--- src/rtl/uart_tx_frame_ctrl_if.sv ---
`default_nettype none
`timescale 1ns/1ps
// +------------------------------------------------------------------+
// | uart_tx_frame_ctrl_if                                            |
// | Valid/ready word handshake between TX data source and framer.   |
// | Rev 1.0                                                          |
// +------------------------------------------------------------------+
interface uart_tx_frame_ctrl_if #(
    parameter int DATA_W = 8
);
    logic              in_valid;
    logic              in_ready;
    logic [DATA_W-1:0] in_data;

    modport master (output in_valid, output in_data, input in_ready);
    modport slave  (input in_valid, input in_data, output in_ready);
endinterface
`default_nettype wire

--- src/rtl/uart_tx_frame_ctrl.sv ---
`default_nettype none
`timescale 1ns/1ps
// +------------------------------------------------------------------+
// | uart_tx_frame_ctrl                                               |
// | UART TX framer: FSM, shift register, parity, one-word hold buffer.|
// | Option macro: UART_TX_HOLD_BUF_EN (accept mid-frame, no gaps).   |
// | Rev 1.0                                                          |
// +------------------------------------------------------------------+
module uart_tx_frame_ctrl #(
    parameter int DATA_W    = 8,
    parameter int PAR_EN    = 1,
    parameter int PAR_ODD   = 0,
    parameter int STOP_BITS = 1
) (
    input  wire logic           clk,
    input  wire logic           rst,
    input  wire logic           baud_tick,
    uart_tx_frame_ctrl_if.slave src,
    output logic                tx_out,
    output logic                busy,
    output logic                frame_done,
    output logic                data_lost
);

    localparam int                 CNT_W     = $clog2(DATA_W);
    localparam logic [CNT_W-1:0]   LAST_BIT  = CNT_W'(DATA_W - 1);
    localparam logic               LAST_STOP = 1'(STOP_BITS - 1);
    localparam logic               ODD       = (PAR_ODD != 0);

    typedef enum logic [2:0] {
        IDLE   = 3'd0,
        START  = 3'd1,
        DATA   = 3'd2,
        PARITY = 3'd3,
        STOP   = 3'd4
    } state_t;

    state_t              state, state_nxt;
    logic                tx_nxt;
    logic                hold_full, hold_full_nxt;
    logic [DATA_W-1:0]   hold_data;
    logic [DATA_W-1:0]   shreg, shreg_nxt;
    logic                par_bit, par_nxt;
    logic [CNT_W-1:0]    bit_cnt, bit_cnt_nxt;
    logic                stop_cnt, stop_cnt_nxt;
    logic                done_nxt;
    logic                busy_nxt;
    logic                load;
    logic                ready;
    logic                accept;

    // CHAIN enables the STOP->START path so a held word starts without an idle bit
`ifdef UART_TX_HOLD_BUF_EN
    localparam logic CHAIN = 1'b1;
    assign ready = ~hold_full;
`else
    localparam logic CHAIN = 1'b0;
    assign ready = (state == IDLE) & ~hold_full;
`endif

    assign src.in_ready = ready;
    assign accept       = src.in_valid & ready;

    always_comb begin
        state_nxt    = state;
        tx_nxt       = tx_out;
        shreg_nxt    = shreg;
        par_nxt      = par_bit;
        bit_cnt_nxt  = bit_cnt;
        stop_cnt_nxt = stop_cnt;
        done_nxt     = 1'b0;
        load         = 1'b0;

        if (baud_tick) begin
            case (state)
                IDLE: begin
                    if (hold_full) begin
                        load      = 1'b1;
                        state_nxt = START;
                        tx_nxt    = 1'b0;
                    end
                end
                START: begin
                    state_nxt   = DATA;
                    tx_nxt      = shreg[0];
                    shreg_nxt   = shreg >> 1;
                    bit_cnt_nxt = '0;
                end
                DATA: begin
                    if (bit_cnt == LAST_BIT) begin
                        stop_cnt_nxt = 1'b0;
                        if (PAR_EN != 0) begin
                            state_nxt = PARITY;
                            tx_nxt    = par_bit;
                        end else begin
                            state_nxt = STOP;
                            tx_nxt    = 1'b1;
                        end
                    end else begin
                        bit_cnt_nxt = bit_cnt + CNT_W'(1);
                        tx_nxt      = shreg[0];
                        shreg_nxt   = shreg >> 1;
                    end
                end
                PARITY: begin
                    state_nxt    = STOP;
                    tx_nxt       = 1'b1;
                    stop_cnt_nxt = 1'b0;
                end
                STOP: begin
                    if (stop_cnt == LAST_STOP) begin
                        done_nxt = 1'b1;
                        if (CHAIN && hold_full) begin
                            load      = 1'b1;
                            state_nxt = START;
                            tx_nxt    = 1'b0;
                        end else begin
                            state_nxt = IDLE;
                            tx_nxt    = 1'b1;
                        end
                    end else begin
                        stop_cnt_nxt = stop_cnt + 1'b1;
                    end
                end
                default: begin
                    state_nxt = IDLE;
                    tx_nxt    = 1'b1;
                end
            endcase
        end

        // Parity is fixed when the word leaves the hold register
        if (load) begin
            shreg_nxt = hold_data;
            par_nxt   = (^hold_data) ^ ODD;
        end

        hold_full_nxt = hold_full;
        if (load) begin
            hold_full_nxt = 1'b0;
        end else if (accept) begin
            hold_full_nxt = 1'b1;
        end

        busy_nxt = (state_nxt != IDLE) | hold_full_nxt;
    end

    always_ff @(posedge clk or negedge rst) begin
        if (!rst) begin
            state      <= IDLE;
            tx_out     <= 1'b1;
            hold_full  <= 1'b0;
            hold_data  <= '0;
            shreg      <= '0;
            par_bit    <= 1'b0;
            bit_cnt    <= '0;
            stop_cnt   <= 1'b0;
            busy       <= 1'b0;
            frame_done <= 1'b0;
            data_lost  <= 1'b0;
        end else begin
            state      <= state_nxt;
            tx_out     <= tx_nxt;
            hold_full  <= hold_full_nxt;
            shreg      <= shreg_nxt;
            par_bit    <= par_nxt;
            bit_cnt    <= bit_cnt_nxt;
            stop_cnt   <= stop_cnt_nxt;
            busy       <= busy_nxt;
            frame_done <= done_nxt;
            data_lost  <= src.in_valid & ~ready;
            if (accept) begin
                hold_data <= src.in_data;
            end
        end
    end

endmodule
`default_nettype wire
--- src/flat_wrapper.sv ---
// flat-port wrapper written by rule: the top's interface ports become plain ports
module uart_tx_frame_ctrl_flat 
#(
    parameter int DATA_W    = 8,
    parameter int PAR_EN    = 1,
    parameter int PAR_ODD   = 0,
    parameter int STOP_BITS = 1
)
  (clk, rst, baud_tick, tx_out, busy, frame_done, data_lost, src_in_valid, src_in_data, src_in_ready);
  uart_tx_frame_ctrl_if #(.DATA_W(DATA_W)) src_i ();
  input  wire logic clk;
  input  wire logic rst;
  input  wire logic baud_tick;
  output logic tx_out;
  output logic busy;
  output logic frame_done;
  output logic data_lost;
  input wire logic [$bits(src_i.in_valid)-1:0] src_in_valid;
  input wire logic [$bits(src_i.in_data)-1:0] src_in_data;
  output wire logic [$bits(src_i.in_ready)-1:0] src_in_ready;
  assign src_i.in_valid = src_in_valid;
  assign src_i.in_data = src_in_data;
  assign src_in_ready = src_i.in_ready;
  uart_tx_frame_ctrl #(.DATA_W(DATA_W), .PAR_EN(PAR_EN), .PAR_ODD(PAR_ODD), .STOP_BITS(STOP_BITS)) u_core (.clk(clk), .rst(rst), .baud_tick(baud_tick), .src(src_i), .tx_out(tx_out), .busy(busy), .frame_done(frame_done), .data_lost(data_lost));
endmodule
--- config.mk ---
export PLATFORM = asap7
export DESIGN_NAME = uart_tx_frame_ctrl_flat
export DESIGN_NICKNAME = d
export VERILOG_FILES = /design/src/rtl/uart_tx_frame_ctrl_if.sv /design/src/rtl/uart_tx_frame_ctrl.sv /design/src/flat_wrapper.sv
export SDC_FILE = /design/constraint.sdc
export NUM_CORES = 1
export LEC_CHECK = 0
export ABC_AREA = 1
export BUFFER_PORTS_ARGS = -buffer_cell BUFx2_ASAP7_75t_R
export CAP_MARGIN = 20
export CORE_ASPECT_RATIO = 0.8
export CORE_UTILIZATION = 30
export CORNER = BC
export CTS_BUF_LIST = BUFx2_ASAP7_75t_R
export DETAILED_ROUTE_END_ITERATION = 8
export PLACE_DENSITY = 0.54
export SYNTH_ARGS = -nofsm -noshare
export SYNTH_HDL_FRONTEND = slang
export SYNTH_SLANG_ARGS = --single-unit
--- constraint.sdc ---
# times in ps, capacitances in fF
create_clock -name clk -period 292 [get_ports clk]
set_clock_uncertainty 20 [all_clocks]
set_input_delay 73 -clock clk [delete_from_list [all_inputs] [get_ports clk]]
set_output_delay 73 -clock clk [all_outputs]
set_load 10 [all_outputs]
==> metrics.md, run 1 <==
| Metric | Value |
|---|---|
| H-tree levels | `1` |
| WL M4 | `27 µm` |
| Syn Inst Count | `176` |
| CP endpoint kind | `output port` |
| Status | `completed` |
| Slew Limit Fails | `0` |
| Core footprint | `79.49 µm²` |
| First-pass GRT wire length | `666 µm` |
| Peak VDD IR | `7.218 mV` |
| Setup Viol. Count Final | `0` |
| Cell Rows | `29` |
| Initial DRT Pass Iterations | `4` |
| Critical Path Slowest Stage Cell | `DFFASRHQNx1` |
| Remaining global-route overflow | `0` |
| Crit path max-delay family | `flip-flops` |
| Clock sink total | `28` |
| Finished Core Util | `36.90%` |
| Total Power | `886.7 µW` |
| Normalized max-slew margin | `64.83%` |
| RSZ-0062 raised after global routing | `no` |
| M2 WL | `196 µm` |
| Avg WL per Cell | `1.343 µm` |
| Worst-Margin Slew | `112.5 ps` |
| NumNets Final | `238` |
| P_leak | `0.01355 µW` |
| Pin count of the biggest net entering global routing | `29` |
| Average size of a mapped cell | `0.1421 µm²` |
| Worst Path Buf+Inv | `1` |
| Max_cap viols | `0` |
| Crit path cell chain | `NAND2x2, NOR2x2, AND2x2, BUFx2` |
| CTS Buf Count | `3` |
| Io pins | `17` |
| Die ar. | `124.1 µm²` |
| Vias/cell | `5.194` |
| CP Launch Type | `flip-flop` |
| Number of hold buffers added after cts | `0` |
| Initial DRC count | `14` |
| Syn-to-layout area delta | `17.32%` |
| Non-Filler Instances | `283` |
| Worst-path clk slew | `35 ps` |
| Setup CP Type | `reg2out` |
| Die W | `12.21 µm` |
| Worst path arrival time | `190 ps` |
| Max incr delay on CP | `62 ps` |
| PortBufs | `16` |
| Final hold viol count | `0` |
| Antenna-violating nets left | `0` |
| Die height | `10.17 µm` |
| Synth warn | `1` |
| Worst Setup Slack, final | `8.908 ps` |
| Residual DRC count | `0` |
| Mapped cell area | `25.01 µm²` |
| Total track usage | `4.153%` |
| Largest buffer count on any clock path | `2` |
| Final HPWL DP | `286.3 µm` |
| Clk root buf | `BUFx2` |
| Share of layout cells above drive strength 1 | `20.89%` |
| Vias in the first global route | `1412` |
| Pre-CTS setup slack | `41.20 ps` |
| Min Tclk post-route | `283.1 ps` |
| Placed cell count | `273` |
| CTS tree | `built` |
| Gpl congestion | `0.5628` |
| Fmax | `3532 MHz` |
| Diode count | `0` |
| Synthesis-stage register bit count | `28` |
| Final Cycle Share | `96.95%` |
| Tightest Hold Check Type | `reg2reg` |
| Setup TNS | `0 ps` |
| Post-CTS Resized | `0` |
| M3 WL | `149 µm` |
| DR vias | `1470` |
| Post-Route WL | `380 µm` |
| Yosys cell types | `24` |
| PwrDens | `30230 mW/mm²` |
| Clk Latency, worst-skew pair | `38 ps` |
| CP max FO | `5` |
| Starting density of the core | `31.46%` |
| Required @ worst endpoint | `199 ps` |
| Sequential cell area fraction in the yosys report | `42.45%` |
[logic make-up (layout without fill, tap and decap cells)]
group | after synthesis | after routing | synth area share (%)
AOI/OAI and AO/OA | 34 | 34 | 15.04
DFF | 28 | 28 | 42.45
xor gates and xnor gates | 8 | 8 | 5.131
other | 1 | 28 | 0.1749
and+or+nand+nor | 72 | 72 | 28.98
buffers and inverters | 33 | 55 | 8.222
[layer usage]
metal / vias to the layer above / part of all wire (%) / track usage (%)
M7: - / 0 / 0
M6: 0 / 0 / 0
M5: 0 / 1.8 / 0.7602
M4: 4 / 7.1 / 1.638
M3: 50 / 39 / 7.073
M2: 806 / 52 / 10.85
M1: 610 / - / -
[cell type report]
class                   count  area, µm²
well taps                  58      1.691
clock buffers               3     0.2187
multi-input cells         114      12.29
inverters                  27      1.371
clock inverters             1    0.05832
repair buffers             24      1.866
flip-flops and latches     28      10.61
fillers                   415      50.16
tie cells                  28      1.225
[state kept, by name, summed over array words and instances, names as in the netlist]
signal	count
u_core.state	3
u_core.frame_done	1
u_core.hold_full	1
u_core.bit_cnt	3
u_core.shreg	8
u_core.tx_out	1
u_core.hold_data	8
u_core.par_bit	1
u_core.busy	1
u_core.data_lost	1
[metrics by stage]
step	area (µm²)	hold slack [ps]
2_1_floorplan	26.19	18.06
3_3_place_gp	28.53	19.45
3_5_place_dp	28.53	19.86
4_1_cts	28.99	20.37
5_1_grt	29.34	19.50
6_report	29.34	19.86
[Yosys cell counts]
master | n | area share, %
INVx1 | 24 | 4.2
NOR3x1 | 1 | 0.64
BUFx2 | 1 | 0.29
INVx2 | 1 | 0.23
AO21x1 | 10 | 3.5
XNOR2x2 | 2 | 1.3
AOI21x1 | 9 | 4.2
NOR2x2 | 3 | 1.7
TIEHIx1 | 1 | 0.17
BUFx3 | 4 | 1.4
XOR2x2 | 6 | 3.8
NAND2x2 | 2 | 1.2
DFFASRHQNx1 | 28 | 42
OAI22x1 | 1 | 0.58
NAND2x1 | 30 | 10
OAI21x1 | 13 | 6.1
NOR2x1 | 23 | 8.0
AND3x1 | 2 | 0.70
INVx6 | 1 | 0.47
AND2x2 | 3 | 1.0
BUFx12f | 1 | 1.0
AOI211x1 | 1 | 0.70
NAND3x1 | 8 | 5.1
INVx8 | 1 | 0.58
[power breakdown]
part / switching, µW / total (µW) / internal, µW
logic: 308 / 549 / 241
registers: 60.0 / 278 / 218
clock network: 44.1 / 59.5 / 15.4
total: 412 / 887 / 475
[final timing paths]
check	start	end	slack, ps	depth (start not counted)
max	u_core.state[1]	src_in_ready	9	4
min	u_core.bit_cnt[2]	u_core.bit_cnt[2]	20	1
max reg2reg	u_core.state[1]	u_core.shreg[5]	49	9
min reg2reg	u_core.bit_cnt[2]	u_core.bit_cnt[2]	20	1
max in group asynchronous	rst	u_core.tx_out	189	1
min in group asynchronous	rst	u_core.busy	21	1
[placed cells by master (no fill, tap or decap), drive strengths merged]
master	Yosys	routed
NOR2	26	26
AO21	10	10
XOR2	6	6
OAI21	13	13
OAI22	1	1
TIEHI	1	28
AND3	2	2
NOR3	1	1
BUF	6	27
AOI21	9	9
XNOR2	2	2
AND2	3	3
NAND3	8	8
INV	27	28
AOI211	1	1
DFFASRHQN	28	28
NAND2	32	32
[repair_timing]
action	CTS	global route
pin swaps	0	0
setup buffers	2	4
gates cloned	0	0
setup endpoints to repair	1	1
No activity file was read; power rests on OpenSTA's default activity.
==> run 2: changes to the inputs <==
--- a/config.mk
+++ b/config.mk
@@ -14,6 +14,7 @@
 export CTS_BUF_LIST = BUFx2_ASAP7_75t_R
 export DETAILED_ROUTE_END_ITERATION = 8
 export PLACE_DENSITY = 0.54
+export SETUP_SLACK_MARGIN = 30.0
 export SYNTH_ARGS = -nofsm -noshare
 export SYNTH_HDL_FRONTEND = slang
 export SYNTH_SLANG_ARGS = --single-unit
==> metrics.md, run 2 (synthesis gave the netlist of run 1 again) <==
| Metric | Value |
|---|---|
| Setup CP Type | `reg2out (unchanged)` |
| Post-Route WL | `389 µm (was 380 µm)` |
| CP max FO | `2 (was 5)` |
| Diode count | `0 (unchanged)` |
| Min Tclk post-route | `253.9 ps (was 283.1 ps)` |
| PwrDens | `30410 mW/mm² (was 30230 mW/mm²)` |
| Initial DRT Pass Iterations | `4 (unchanged)` |
| WL M4 | `30 µm (was 27 µm)` |
| Setup TNS | `0 ps (unchanged)` |
| Gpl congestion | `0.5628 (unchanged)` |
| Most common cell after layout, fill and taps aside | `NAND2x1 (unchanged)` |
| DR vias | `1503 (was 1470)` |
| CP endpoint kind | `output port (unchanged)` |
| Crit path max-delay family | `flip-flops (unchanged)` |
| Pin count of the biggest net entering global routing | `29 (unchanged)` |
| Final Cycle Share | `86.94% (was 96.95%)` |
| Cell Rows | `29 (unchanged)` |
| Clock sink total | `28 (unchanged)` |
| Avg WL per Cell | `1.379 µm (was 1.343 µm)` |
| Multi-input gate area | `12.29 µm² (unchanged)` |
| Crit path cell chain | `NAND2x2, NOR2x2, AND2x2, BUFx3 (was NAND2x2, NOR2x2, AND2x2, BUFx2)` |
| Initial DRC count | `22 (was 14)` |
| Normalized max-slew margin | `64.92% (was 64.83%)` |
| Antenna-violating nets left | `0 (unchanged)` |
| Critical Path Slowest Stage Cell | `DFFASRHQNx1 (unchanged)` |
| Slew Limit Fails | `0 (unchanged)` |
| M3 WL | `155 µm (was 149 µm)` |
| H-tree levels | `1 (unchanged)` |
| Status | `completed (unchanged)` |
| First-pass GRT wire length | `674 µm (was 666 µm)` |
| M2 WL | `197 µm (was 196 µm)` |
| Vias in the first global route | `1415 (was 1412)` |
| RSZ-0062 raised after global routing | `no (unchanged)` |
| Worst Path Buf+Inv | `1 (unchanged)` |
| Worst Setup Slack, final | `38.13 ps (was 8.908 ps)` |
| Die height | `10.17 µm (unchanged)` |
| Die ar. | `124.1 µm² (unchanged)` |
| NumNets Final | `237 (was 238)` |
| Pre-CTS setup slack | `41.20 ps (unchanged)` |
| Residual DRC count | `0 (unchanged)` |
| Starting density of the core | `31.46% (unchanged)` |
| Largest buffer count on any clock path | `2 (unchanged)` |
| CTS tree | `built (unchanged)` |
| Filler cells | `418 (was 415)` |
| Final hold viol count | `0 (unchanged)` |
| Vias/cell | `5.330 (was 5.194)` |
| Clk Latency, worst-skew pair | `38 ps (about the same)` |
| Share of layout cells above drive strength 1 | `20.54% (was 20.89%)` |
| Worst-Margin Slew | `112.3 ps (was 112.5 ps)` |
| Die W | `12.21 µm (unchanged)` |
| Tightest Hold Check Type | `reg2reg (unchanged)` |
| Fmax | `3939 MHz (was 3532 MHz)` |
| Required @ worst endpoint | `199 ps (about the same)` |
| Storage element area | `10.61 µm² (unchanged)` |
| Total track usage | `4.216% (was 4.153%)` |
| P_leak | `0.01344 µW (was 0.01355 µW)` |
| Remaining global-route overflow | `0 (unchanged)` |
| Final HPWL DP | `286.3 µm (unchanged)` |
| CP Launch Type | `flip-flop (unchanged)` |
| PortBufs | `16 (unchanged)` |
| Max incr delay on CP | `55 ps (was 62 ps)` |
| Worst-path clk slew | `36 ps (was 35 ps)` |
| Core footprint | `79.49 µm² (unchanged)` |
| Setup Viol. Count Final | `0 (unchanged)` |
| Largest registers | `u_core.hold_data (8), u_core.shreg (8) (unchanged)` |
| Io pins | `17 (unchanged)` |
| Syn-to-layout area delta | `17.02% (was 17.32%)` |
| Worst path arrival time | `161 ps (was 190 ps)` |
| Clk root buf | `BUFx2 (unchanged)` |
| Commonest cells after routing, fill and taps aside | `NAND2x1, DFFASRHQNx1, TIEHIx1, INVx1, NOR2x1 (unchanged)` |
| Max_cap viols | `0 (unchanged)` |
| CTS Buf Count | `3 (unchanged)` |
| Peak VDD IR | `7.262 mV (was 7.218 mV)` |
| Total Power | `889.8 µW (was 886.7 µW)` |
-- run 2: through the flow --
stage | hold slack, ps | std cells | instance area [µm²] | util (%)
2_1_floorplan | 18.06 | 203 | 26.19 | -
4_1_cts | 20.42 | 282 | 29.26 | 36.81
6_report | 19.89 | 282 | 29.26 | 36.81
5_1_grt | 19.50 | 282 | 29.26 | 36.81
3_5_place_dp | 19.86 | 273 | 28.53 | 35.90
3_3_place_gp | 19.45 | 273 | 28.53 | 35.90
-- run 2: power breakdown --
part           leakage [µW]  total, µW  internal [µW]  switching, µW
Sequential          0.00313        276            218           58.3
Clock              0.000163       59.7           15.5           44.2
Combinational        0.0101        554            243            311
Total                0.0134        890            476            413
-- run 2: layer usage --
| metal | track usage [%] | vias to the layer above | share of wire [%] |
|---|---|---|---|
| M7 | 0 | - | 0 |
| M6 | 0 | 0 | 0 |
| M5 | 0.7602 | 0 | 1.8 |
| M4 | 1.638 | 4 | 7.7 |
| M3 | 7.022 | 56 | 40 |
| M2 | 11.23 | 835 | 51 |
| M1 | - | 608 | - |
-- run 2: worst paths after layout --
kind	startpoint	endpoint	slack, ps	cells after the start
min	u_core.bit_cnt[2]	u_core.bit_cnt[2]	20	1
min in group asynchronous	rst	u_core.busy	21	1
max reg2reg	u_core.state[1]	u_core.shreg[5]	64	8
max in group asynchronous	rst	u_core.tx_out	189	1
min reg2reg	u_core.bit_cnt[2]	u_core.bit_cnt[2]	20	1
max	u_core.state[1]	src_in_ready	38	4
-- run 2: area by class of cell --
cell class              instances  area share, %
clock inverters                 1         0.1993
clock buffers                   3         0.7474
multi-input cells             114          42.00
tie cells                      28          4.185
repair buffers                 23          6.129
inverters                      27          4.684
flip-flops and latches         28          36.27
well taps                      58          5.780
-- run 2: timing repair --
action                     4_1_cts  5_1_grt
setup buffers                    5        0
setup endpoints to repair        1        0
hold buffers                     0        0
resized for setup                1        0
==> run 3: changes to the inputs <==
--- a/config.mk
+++ b/config.mk
@@ -8,12 +8,15 @@
 export ABC_AREA = 1
 export BUFFER_PORTS_ARGS = -buffer_cell BUFx2_ASAP7_75t_R
 export CAP_MARGIN = 20
+export CELL_PAD_IN_SITES_DETAIL_PLACEMENT = 1
+export CELL_PAD_IN_SITES_GLOBAL_PLACEMENT = 2
 export CORE_ASPECT_RATIO = 0.8
+export CORE_MARGIN = 1.5
 export CORE_UTILIZATION = 30
 export CORNER = BC
 export CTS_BUF_LIST = BUFx2_ASAP7_75t_R
 export DETAILED_ROUTE_END_ITERATION = 8
-export PLACE_DENSITY = 0.54
+export PLACE_DENSITY = 0.7
 export SETUP_SLACK_MARGIN = 30.0
 export SYNTH_ARGS = -nofsm -noshare
 export SYNTH_HDL_FRONTEND = slang
==> metrics.md, run 3 (synthesis gave the netlist of run 1 again) <==
| Metric | Value |
|---|---|
| Status | `completed (unchanged)` |
| CP endpoint kind | `output port (unchanged)` |
| Setup TNS | `0 ps (unchanged)` |
| Residual DRC count | `0 (unchanged)` |
| Multi-input gate area | `12.29 µm² (unchanged)` |
| Worst-path clk slew | `36 ps (about the same)` |
| CTS Buf Count | `3 (unchanged)` |
| M2 Usage GRT | `9.684% (was 11.23%)` |
| Cell Rows | `29 (unchanged)` |
| Vias/cell | `5.316 (was 5.330)` |
| Setup Viol. Count Final | `0 (unchanged)` |
| First-pass GRT wire length | `705 µm (was 674 µm)` |
| Setup CP Type | `reg2out (unchanged)` |
| R2R cell count | `8 (unchanged)` |
| Share of layout cells above drive strength 1 | `20.54% (unchanged)` |
| Io pins | `17 (unchanged)` |
| CP max FO | `4 (was 2)` |
| Gpl congestion | `0.5336 (was 0.5628)` |
| Clk root buf | `BUFx2 (unchanged)` |
| Die height | `11.17 µm (was 10.17 µm)` |
| CP Launch Type | `flip-flop (unchanged)` |
| Starting density of the core | `31.46% (unchanged)` |
| Final HPWL DP | `315.4 µm (was 286.3 µm)` |
| RR Startpoint | `u_core.state[1] (unchanged)` |
| Initial DRT Pass Iterations | `2 (was 4)` |
| Slew Limit Fails | `0 (unchanged)` |
| Max_cap viols | `0 (unchanged)` |
| DR vias | `1499 (was 1503)` |
| Largest buffer count on any clock path | `2 (unchanged)` |
| Most Used Layer, Global Route | `M2 (unchanged)` |
| Final Cycle Share | `86.81% (was 86.94%)` |
| CTS tree | `built (unchanged)` |
| Largest registers | `u_core.hold_data (8), u_core.shreg (8) (unchanged)` |
| Finished Core Util | `36.81% (unchanged)` |
| Die ar. | `147.5 µm² (was 124.1 µm²)` |
| Switch Pwr | `415.1 µW (was 413.4 µW)` |
| RSZ-0062 raised after global routing | `no (unchanged)` |
| Remaining global-route overflow | `0 (unchanged)` |
| Worst path arrival time | `160 ps (was 161 ps)` |
| NumNets Final | `237 (unchanged)` |
| Avg WL per Cell | `1.465 µm (was 1.379 µm)` |
| Filler cells | `478 (was 418)` |
| Fmax | `3945 MHz (was 3939 MHz)` |
| Reg2reg end | `u_core.shreg[3] (was u_core.shreg[5])` |
| Pin count of the biggest net entering global routing | `29 (unchanged)` |
| Sequential power share | `30.9% (was 31.1%)` |
| Hold path startpoint | `u_core.bit_cnt[2] (unchanged)` |
| H-tree levels | `1 (unchanged)` |
| Syn-to-layout area delta | `17.02% (unchanged)` |
| Vias in the first global route | `1426 (was 1415)` |
| Hold Path Sink | `u_core.bit_cnt[2] (unchanged)` |
| Post-Route WL | `413 µm (was 389 µm)` |
| Commonest cells after routing, fill and taps aside | `NAND2x1, DFFASRHQNx1, TIEHIx1, INVx1, NOR2x1 (unchanged)` |
| Internal power | `476.4 µW (about the same)` |
| Antenna-violating nets left | `0 (unchanged)` |
| PortBufs | `16 (unchanged)` |
| Worst reg-to-reg setup slack | `66 ps (was 64 ps)` |
| P_leak | `0.01344 µW (unchanged)` |
| Tightest Hold Check Type | `reg2reg (unchanged)` |
| Initial DRC count | `9 (was 22)` |
| Min Tclk post-route | `253.5 ps (was 253.9 ps)` |
| Most common cell after layout, fill and taps aside | `NAND2x1 (unchanged)` |
| Storage element area | `10.61 µm² (unchanged)` |
| Clk Latency, worst-skew pair | `39 ps (was 38 ps)` |
| Worst hold stages | `1 (unchanged)` |
| Die W | `13.21 µm (was 12.21 µm)` |
| Final hold viol count | `0 (unchanged)` |
| Core footprint | `79.49 µm² (unchanged)` |
| Worst-Margin Slew | `113.9 ps (was 112.3 ps)` |
| Clock sink total | `28 (unchanged)` |
| Normalized max-slew margin | `64.40% (was 64.92%)` |
| Required @ worst endpoint | `199 ps (about the same)` |
| GR Util M3 | `6.083% (was 7.022%)` |
| Peak VDD IR | `9.295 mV (was 7.262 mV)` |
| Sw Ratio | `46.56% (was 46.46%)` |
| Comb power frac | `62.3% (was 62.2%)` |
| Total track usage | `3.703% (was 4.216%)` |
| M4 Track Usage GR | `1.186% (was 1.638%)` |
| PwrDens | `30470 mW/mm² (was 30410 mW/mm²)` |
| Diode count | `0 (unchanged)` |
| Clk pwr share | `6.8% (was 6.7%)` |
## run 3: per-layer routing
layer / vias to the layer above / routed length, µm / part of all wire, %
M4: 8 / 18 / 4.4
M5: 0 / 11 / 2.7
M6: 0 / 0 / 0
M1: 608 / - / -
M7: - / 0 / 0
M2: 849 / 213 / 52
M3: 34 / 169 / 41
## run 3: worst max path at each step
stage / startpoint / to / depth (start not counted)
3_3_place_gp: baud_tick / u_core.shreg[4] / 8
4_1_cts: u_core.state[1] / src_in_ready / 4
3_5_place_dp: baud_tick / u_core.shreg[3] / 8
5_1_grt: u_core.state[0] / src_in_ready / 4
2_1_floorplan: u_core.state[1] / src_in_ready / 4
6_report: u_core.state[0] / src_in_ready / 4
## run 3: per-stage QoR
step | total power, µW | cells | area, µm² | setup slack, ps | hold slack [ps]
detailed placement | 823.0 | 274 | 28.62 | 40.56 | 19.58
global placement | 822.5 | 274 | 28.62 | 41.76 | 19.25
finish | 891.5 | 282 | 29.26 | 38.51 | 19.70
global route | 930.8 | 282 | 29.26 | 32.44 | 19.31
floorplan | 768.5 | 203 | 26.19 | 34.78 | 18.06
CTS | 900.8 | 282 | 29.26 | 36.69 | 20.02
## run 3: repair_timing
item | CTS | global route
setup buffers | 4 | 0
setup endpoints to repair | 1 | 0
hold buffers | 0 | 0
gates resized for setup | 1 | 0
## run 3: worst max-delay path: stages (launching register included)
cell,delay [ps]
DFFASRHQNx1,52
INVx2,17
NOR2x2,11
AND2x2,18
BUFx3,21
## run 3: cell type report
class	count	share of cell area, %
clock inverters	1	0.1993
repair buffers	23	6.129
well taps	58	5.780
clock buffers	3	0.7474
inverters	27	4.684
tie cells	28	4.185
flip-flops and latches	28	36.27
multi-input cells	114	42.00
## run 3: power by group through the flow
| stage | Clock (µW) | Combinational, µW | Sequential [µW] |
|---|---|---|---|
| 2_1_floorplan | 0 | 493 | 276 |
| 3_3_place_gp | 0 | 535 | 288 |
| 3_5_place_dp | 0 | 535 | 288 |
| 4_1_cts | 63.5 | 560 | 277 |
| 5_1_grt | 66.7 | 583 | 281 |
| 6_report | 60.8 | 555 | 276 |
